## src/rtl/name_detector.sv

```systemverilog
// name_detector -- Moore FSM that spots the ASCII string "RITUSHREE" in a
// byte stream sampled on every rising clock edge (no enable/valid).
// Ports (positional order preserved for drop-in use):
//   eurika : out 8  {detect, 3'b000, matched-prefix length 0..9}
//   letter : in  8  ASCII character sampled each rising edge
//   clk    : in  1  clock
//   rst    : in  1  asynchronous, active-low reset
module name_detector (
  output logic [7:0] eurika,
  input  logic [7:0] letter,
  input  logic       clk,
  input  logic       rst
);

  typedef enum logic [3:0] {
    S0 = 4'd0,
    S1 = 4'd1,
    S2 = 4'd2,
    S3 = 4'd3,
    S4 = 4'd4,
    S5 = 4'd5,
    S6 = 4'd6,
    S7 = 4'd7,
    S8 = 4'd8,
    S9 = 4'd9
  } state_t;

  localparam logic [7:0] CH_R = 8'h52;
  localparam logic [7:0] CH_I = 8'h49;
  localparam logic [7:0] CH_T = 8'h54;
  localparam logic [7:0] CH_U = 8'h55;
  localparam logic [7:0] CH_S = 8'h53;
  localparam logic [7:0] CH_H = 8'h48;
  localparam logic [7:0] CH_E = 8'h45;

  state_t     state;
  state_t     state_next;
  state_t     state_adv;
  logic [7:0] expected;
  logic       has_expected;

  always_ff @(posedge clk or negedge rst) begin
    if (!rst) begin
      state <= S0;
    end else begin
      state <= state_next;
    end
  end

  // Character that extends the current match, and the state it leads to.
  always_comb begin
    expected     = '0;
    has_expected = 1'b1;
    state_adv    = S0;
    unique case (state)
      S0: begin expected = CH_R; state_adv = S1; end
      S1: begin expected = CH_I; state_adv = S2; end
      S2: begin expected = CH_T; state_adv = S3; end
      S3: begin expected = CH_U; state_adv = S4; end
      S4: begin expected = CH_S; state_adv = S5; end
      S5: begin expected = CH_H; state_adv = S6; end
      S6: begin expected = CH_R; state_adv = S7; end
      S7: begin expected = CH_E; state_adv = S8; end
      S8: begin expected = CH_E; state_adv = S9; end
      S9: begin has_expected = 1'b0; state_adv = S0; end
      default: begin has_expected = 1'b0; state_adv = S0; end
    endcase
  end

  // On a mismatch the only useful overlaps are "R" (restart at S1) and,
  // from "RITUSHR", an 'I' which keeps "RI" matched (S2). A completed
  // match in S9 is treated like S0 for the following character.
  always_comb begin
    state_next = S0;
    if (has_expected && (letter == expected)) begin
      state_next = state_adv;
    end else if ((state == S7) && (letter == CH_I)) begin
      state_next = S2;
    end else if (letter == CH_R) begin
      state_next = S1;
    end else begin
      state_next = S0;
    end
  end

  // Status is decoded from the state register alone.
  always_comb begin
    eurika      = '0;
    eurika[7]   = (state == S9);
    eurika[3:0] = state;
  end

endmodule

```

## config.mk

```make
export PLATFORM = ihp-sg13g2
export DESIGN_NAME = name_detector
export DESIGN_NICKNAME = d
export VERILOG_FILES = /design/src/rtl/name_detector.sv
export SDC_FILE = /design/constraint.sdc
export NUM_CORES = 1
export LEC_CHECK = 0
export ABC_CLOCK_PERIOD_IN_PS = 1460
export BUFFER_PORTS_ARGS = -buffer_cell sg13g2_buf_2
export CORE_AREA = 20 20 83 86
export CTS_BUF_LIST = sg13g2_buf_4 sg13g2_buf_8
export DETAILED_ROUTE_END_ITERATION = 12
export DIE_AREA = 0 0 103 106
export PLACE_DENSITY_LB_ADDON = 0.05
export SLEW_MARGIN = 20
export SYNTH_ARGS = -nofsm -noshare
export SYNTH_HDL_FRONTEND = slang
export SYNTH_SLANG_ARGS = --single-unit
```

## constraint.sdc

```tcl
create_clock -name clk -period 1.46 [get_ports clk]
set_clock_uncertainty 0.1 [all_clocks]
set_input_delay 0.219 -clock clk [delete_from_list [all_inputs] [get_ports clk]]
set_output_delay 0.219 -clock clk [all_outputs]
set_load 0.03 [all_outputs]
```

; ---- After elaboration in Yosys (flattened, before gate mapping)
; Cells that the tools add are included.
[word_totals]
ff_bits = 4
latch_bits = 0
ramBits = 0
mem_bits_ro = 0
output_inout_bits = 8
memories = 0
[classes]
addsub = 0
multipliers = 0
div = 0
n_lt_le_gt_ge = 0
n_eq_ne = 12
shifts = 0
n_mux = 6
bitwise = 0
n_reduce_logical = 6
[op_table]
columns = cell, n
row1 = 7-bit one-hot mux with 7 select lines, 1
row2 = 4-bit one-hot mux with 9 select lines, 1
row3 = "4-bit by 3-bit equality test with 1-bit output, second input constant", 4
row4 = "8-bit by 7-bit equality test with 1-bit output, second input constant", 2
row5 = 9-bit OR reduction, 1
row6 = "4-bit by 2-bit equality test with 1-bit output, second input constant", 2
row7 = "4-bit equality test, second input constant", 2
row8 = 8-bit equality test, 1
row9 = "4-bit by 1-bit equality test with 1-bit output, second input constant", 1
row10 = 4-bit zero test, 1
row11 = 4-bit 2-to-1 mux, 1
row12 = 2-bit OR reduction, 2
row13 = 1-bit logical AND, 2
row14 = 1-bit 2-to-1 mux, 2
row15 = 2-bit 2-to-1 mux, 1

; ---- Longest topological paths before layout
; Gate-level depths: netlist of run 1.
[depth]
word_depth = 6
depth_mapped = 7
mapped_depth_nobuf = 6

; ---- Worst setup path after synthesis of run 1
; Ideal clock, no wire load.
[synth_timing]
kind = register to register
start = register state[0]
end = register state[0]
arrival_ns = 1.122
required_ns = 1.242
slack_ns = 0.121
path_stages_with_launch = 8
n_path_buf = 1
period_less_slack_ns = 1.339
cell_sequence = dfrbpq_1 buf_16 nor2_2 a21oi_2 o21ai_1 xnor2_1 nand4_1 mux2_1
[synth_via]
elab_chain_len = 6
[synth_rtl]
columns = element, line_no
row1 = start: declaration, 36  ; state_t state;
row2 = start signal: assignment, 46  ; state <= state_next;
row3 = "4-bit by 3-bit equality test with 1-bit output, or another cell as far along", 55  ; unique case (state)
row4 = 2-bit OR reduction (no line), n/a
row5 = 7-bit one-hot mux with 7 select lines, 55
row6 = 8-bit equality test, 75  ; if (has_expected && (letter == expected)) begin
row7 = 1-bit logical AND, 75
row8 = 4-bit 2-to-1 mux *, 75
row9 = via state_next[0], 37  ; state_t state_next;
; The timed path passes the listed nets; every way through them passes the cells marked *.

; ---- Final worst setup path of run 1
; Ends and elaborated chain as after synthesis.

==> metrics.yaml, run 1 <==
cts_root_buf: "buf_4"
power_density_mw_per_mm2: 284.7
final_core_util_pct: 25.72
fin_tns_setup_ns: 0
drc: 0
antenna_left: 0
drtIter0Drc: 15
viasPerCell: 5.321
wl_um: 1836
r2r_slack_ns: 0.15
period_minus_slack_ns: 1.311
rsz0062_at_grt: "false"
path_cells: "buf_8 > nor3_2 > xnor2_1 > and4_1 > nand4_1 > buf_1 > mux2_1"
antennaDiodeCount: 0
numCtsBuffers: 3
startpoint_type: "flop"
synth_cell_types: 30
start_util_pct: 21.25
clk_latency_ns: 0.15
clkSinkCount: 4
ys.flop_type: "dfrbpq_1"
n_fill_cell: 284
relSlewSlack_pct: 92.25
critical_path_class: "flop to flop"
ctsHoldBuffers: 0
vias: 431
final_cells: 81
synth_seq_cells: 4
layout_setup_ws_ns: 0.1485
cts_tree: "done"
crit_fanout: 8
io_pins: 18
h-tree-depth: 1
reg2reg_from: "state[0]"
largestRegisters: "state: 4 flops"
path_buf_inv: 2
multi_input_area_um2: 482.6
report.final.slew_viol_count: 0
r2r-end: "state[0]"
netlist_instances: 60
syn_to_final_growth_pct: 21.04
cap_violations: 0
overflow: 0
end_kind: "flop"
ys_seq_area_share_pct: 24.44
period_share_pct: 89.83
irDropWorstVdd_mv: 1.101
cp_data_required_time_ns: 1.40
hp-class: "input port to async pin"
rows: 16
grt_pass1_vias: 488
regMostFlops: "state"
fp.dieW_um: 103
slowest_delay_ns: 0.26
port_buffers: 14
die_area_mm2: 0.01092
layout_common_cells: "15 x buf_2, 6 x o21ai_1, 5 x buf_1"
cts_setup_buffers: 0
drv_fanout: 0
outcome: "completed"
synth_warnings: 1
tightest_slew_ns: 0.1944
n_tap_cell: 0
clkTransAtPathRegs_ns: 0.03
syn_area_um2: 802.0
setup_viol: 0
p_leak_nw: 175.9
cts_resized: 0
layout_commonest_cell: "buf_2"
whs_ns: 0.1612
grt_max_degree: 9
dpl.hpwl_um: 1582
drtPass1Iterations: 2
syn_area_per_cell_um2: 13.37
largest_reg_flops: 4
crit_path_top_delay_cell: "dfrbpq_1"
gp_congestion: 0.5159
drive_gt1_share_pct: 29.63
max_freq_mhz: 762.5
cpLargestDelayFamily: "simple AND/OR/NAND/NOR gates"
finalHoldViolCount: 0
antenna_found_initial: 0
reg2regPathDepth: 7
dp_worst_setup_slack_ns: 0.1496
grt_pass1_wl_um: 2916
seqCellArea_um2: 196.0
coreArea_mm2: 0.003774
clock_path_buffers: 2
dp_cells: 78
nets: 93
grt_use_total_pct: 2.533
die_h_um: 106
arrival_ns: 1.25
wl_per_cell_um: 22.67
[cells in the mapped netlist, drive strengths merged (3+ instances only)]
cell type	number	share of area, %
inv	3	2.0
buf	6	12
a21oi	4	5.2
nand2	3	2.7
nor2b	5	6.1
o21ai	6	6.8
nor3	4	5.4
nor2	5	5.0
dfrbpq	4	24
xnor2	3	5.4
[report_power, final]
part	internal [W]	total, W	switching [W]
clock network	0.0000744	0.000102	0.0000278
registers	0.000149	0.000149	0.000000297
logic	0.0000109	0.0000249	0.0000141
total	0.000234	0.000276	0.0000422
[per-stage QoR]
step,total power [W],cell area (um^2)
global placement,0.0001756,927.2
global route,0.0002866,970.7
finish,0.0002764,970.7
CTS,0.0002778,970.7
detailed placement,0.0001750,927.2
floorplan,0.0001642,816.5
[how the worst max path moves through the flow]
| stage | start | end | slack, ns | cells past startpoint |
|---|---|---|---|---|
| after floorplan | state[0] | state[0] | 0.12 | 7 |
| after global placement | state[0] | state[0] | 0.11 | 7 |
| after detailed placement | state[0] | state[0] | 0.15 | 7 |
| after CTS | state[0] | state[0] | 0.13 | 7 |
| after global routing | state[0] | state[0] | 0.05 | 7 |
| final | state[0] | state[0] | 0.15 | 7 |
[routing by layer]
metal / wire, um / global-route usage, %
Metal5: 0 / 0
Metal4: 0 / 0
Metal3: 949 / 4.279
Metal2: 886 / 6.115
[final cells by class]
type | count | share of cell area, %
Multi-Input combinational cell | 46 | 49.72
Timing Repair Buffer | 22 | 21.68
Sequential cell | 4 | 20.19
Clock buffer | 3 | 4.486
Tie cell | 3 | 2.243
Inverter | 3 | 1.682
[cell families (layout without fill, tap and decap cells)]
| logic type | after synthesis | count (layout) | synth area share, % |
|---|---|---|---|
| and+or+nand+nor | 29 | 29 | 35.75 |
| AOI/OAI and AO/OA | 12 | 12 | 14.93 |
| buffers and inverters | 9 | 28 | 14.48 |
| xor gates and xnor gates | 4 | 4 | 7.240 |
| DFF | 4 | 4 | 24.44 |
| other | 1 | 3 | 0.9050 |
| muxes | 1 | 1 | 2.263 |
(Power assumes the default switching activity.)
==> inputs of run 2 (changes only) <==
--- a/config.mk
+++ b/config.mk
@@ -11,6 +11,8 @@
 export CTS_BUF_LIST = sg13g2_buf_4 sg13g2_buf_8
 export DETAILED_ROUTE_END_ITERATION = 12
 export DIE_AREA = 0 0 103 106
+export GPL_ROUTABILITY_DRIVEN = 0
+export GPL_TIMING_DRIVEN = 0
 export PLACE_DENSITY_LB_ADDON = 0.05
 export SLEW_MARGIN = 20
 export SYNTH_ARGS = -nofsm -noshare
==> metrics.yaml, run 2 (synthesis results as in run 1) <==
end_kind: "flop"
report.final.slew_viol_count: 0
die_h_um: 106
clock_path_buffers: 2
hp-class: "input port to async pin"
metal2_usage_pct: 6.207
p_leak_nw: 173.0
cp_common_cell: "buf_2"
drtPass1Iterations: 3
design_area_mm2: 0.001060
irDropWorstVdd_mv: 0.7772
antenna_left: 0
antennaDiodeCount: 0
largest_reg_flops: 4
rows: 16
drive_gt1_share_pct: 36.47
ctsHoldBuffers: 0
gr-usage-metal3_pct: 5.332
grt_pass1_vias: 527
cap_violations: 0
die_area_mm2: 0.01092
path_cells: "buf_2 > buf_2 > nand3b_1 > nand3_1 > xnor2_1 > nand4_1 > buf_4 > mux2_1"
setup_viol: 0
period_minus_slack_ns: 1.353
grt_pass1_wl_um: 3319
critical_path_class: "flop to flop"
antenna_found_initial: 0
port_buffers: 14
coreArea_mm2: 0.003774
drc: 0
grt-busiest-layer: "Metal2"
vias: 436
clk_latency_ns: 0.15
grt_max_degree: 9
syn_to_final_growth_pct: 32.13
power_density_mw_per_mm2: 266.1
wl_per_cell_um: 23.74
crit_fanout: 8
place_area_um2: 972.5
io_pins: 18
h-tree-depth: 1
largestRegisters: "state: 4 flops"
dpl.hpwl_um: 1680
layout_commonest_cell: "buf_2"
max_freq_mhz: 739.2
grt_use_total_pct: 2.861
outcome: "completed"
arrival_ns: 1.29
layout_common_cells: "17 x buf_2, 6 x o21ai_1, 6 x buf_4"
fin_tns_setup_ns: 0
viasPerCell: 5.129
n_tap_cell: 0
cts_root_buf: "buf_4"
drv_fanout: 0
regMostFlops: "state"
start_util_pct: 21.25
wl_um: 2018
n_fill_cell: 281
path_buf_inv: 3
drtIter0Drc: 11
crit_path_top_delay_cell: "dfrbpq_2"
cts_tree: "done"
finalPower_w: 0.0002819
finalHoldViolCount: 0
clkTransAtPathRegs_ns: 0.03
rsz0062_at_grt: "false"
slowest_delay_ns: 0.23
cpLargestDelayFamily: "buffers and inverters"
relSlewSlack_pct: 94.36
cp_data_required_time_ns: 1.40
fp.dieW_um: 103
clkSinkCount: 4
period_share_pct: 92.66
overflow: 0
tightest_slew_ns: 0.1415
startpoint_type: "flop"
grt_use_metal4_pct: 0
numCtsBuffers: 3
nets: 97
[run 2: cell types whose count changed in the layout (fill, tap and decap cells not counted)]
cell	before	now
buf_2	15	17
buf_4	4	6
dfrbpq_1	4	2
dfrbpq_2	0	2
buf_1	5	4
buf_16	0	1
[run 2: power breakdown]
| part | total [W] | internal, W | switching, W |
|---|---|---|---|
| Combinational | 0.0000275 | 0.0000126 | 0.0000149 |
| Clock | 0.000105 | 0.0000745 | 0.0000306 |
| Sequential | 0.000149 | 0.000149 | 0.000000166 |
| Total | 0.000282 | 0.000236 | 0.0000457 |
[run 2: routing by layer]
layer / part of all wire [%] / vias to the layer above / routed length [um]
Metal5: 0 / - / 0
Metal4: 0 / 0 / 0
Metal2: 47 / 184 / 942
Metal3: 53 / 0 / 1075
Metal1: - / 252 / -
[run 2: final cells by class]
type,count,area (um^2),share of cell area (%)
inverters,3,16.33,1.541
tie cells,3,21.77,2.055
flip-flops and latches,4,199.6,18.84
clock buffers,3,43.55,4.110
repair buffers,20,196.0,18.49
multi-input cells,46,482.6,45.55
plain buffers,6,99.79,9.418
[run 2: worst reg2reg max path, delay by kind of cell (launching register included)]
family	cells	stage delay (ns)
xor+xnor	1	0.09
buf+inv	3	0.35
flops	1	0.23
mux	1	0.13
simple gates	3	0.32
[run 2: per-stage QoR]
step | hold slack (ns) | setup slack (ns) | util, % | instances
5_1_grt | 0.1641 | 0.001885 | 28.08 | 85
4_1_cts | 0.1648 | 0.01391 | 27.40 | 84
3_5_place_dp | 0.2769 | -0.1415 | 25.77 | 80
2_1_floorplan | 0.2160 | 0.1205 | - | 62
6_report | 0.1649 | 0.1071 | 28.08 | 85
3_3_place_gp | 0.2966 | -0.003358 | 25.00 | 76
[run 2: final timing paths]
| kind | start | endpoint | slack (ns) | cells past startpoint |
|---|---|---|---|---|
| hold / removal | rst | state[3] | 0.16 | 1 |
| setup / recovery | state[3] | state[0] | 0.11 | 8 |
| max in group asynchronous | rst | state[2] | 1.07 | 1 |
| hold reg to reg | state[2] | state[3] | 0.28 | 3 |
| setup reg to reg | state[3] | state[0] | 0.11 | 8 |
| min in group clk | letter[2] | state[1] | 0.21 | 4 |
[run 2: timing repair]
item,CTS,global route
setup endpoints to repair,4,4
gates resized for setup,2,6
pin swaps,1,4
setup buffers,1,1
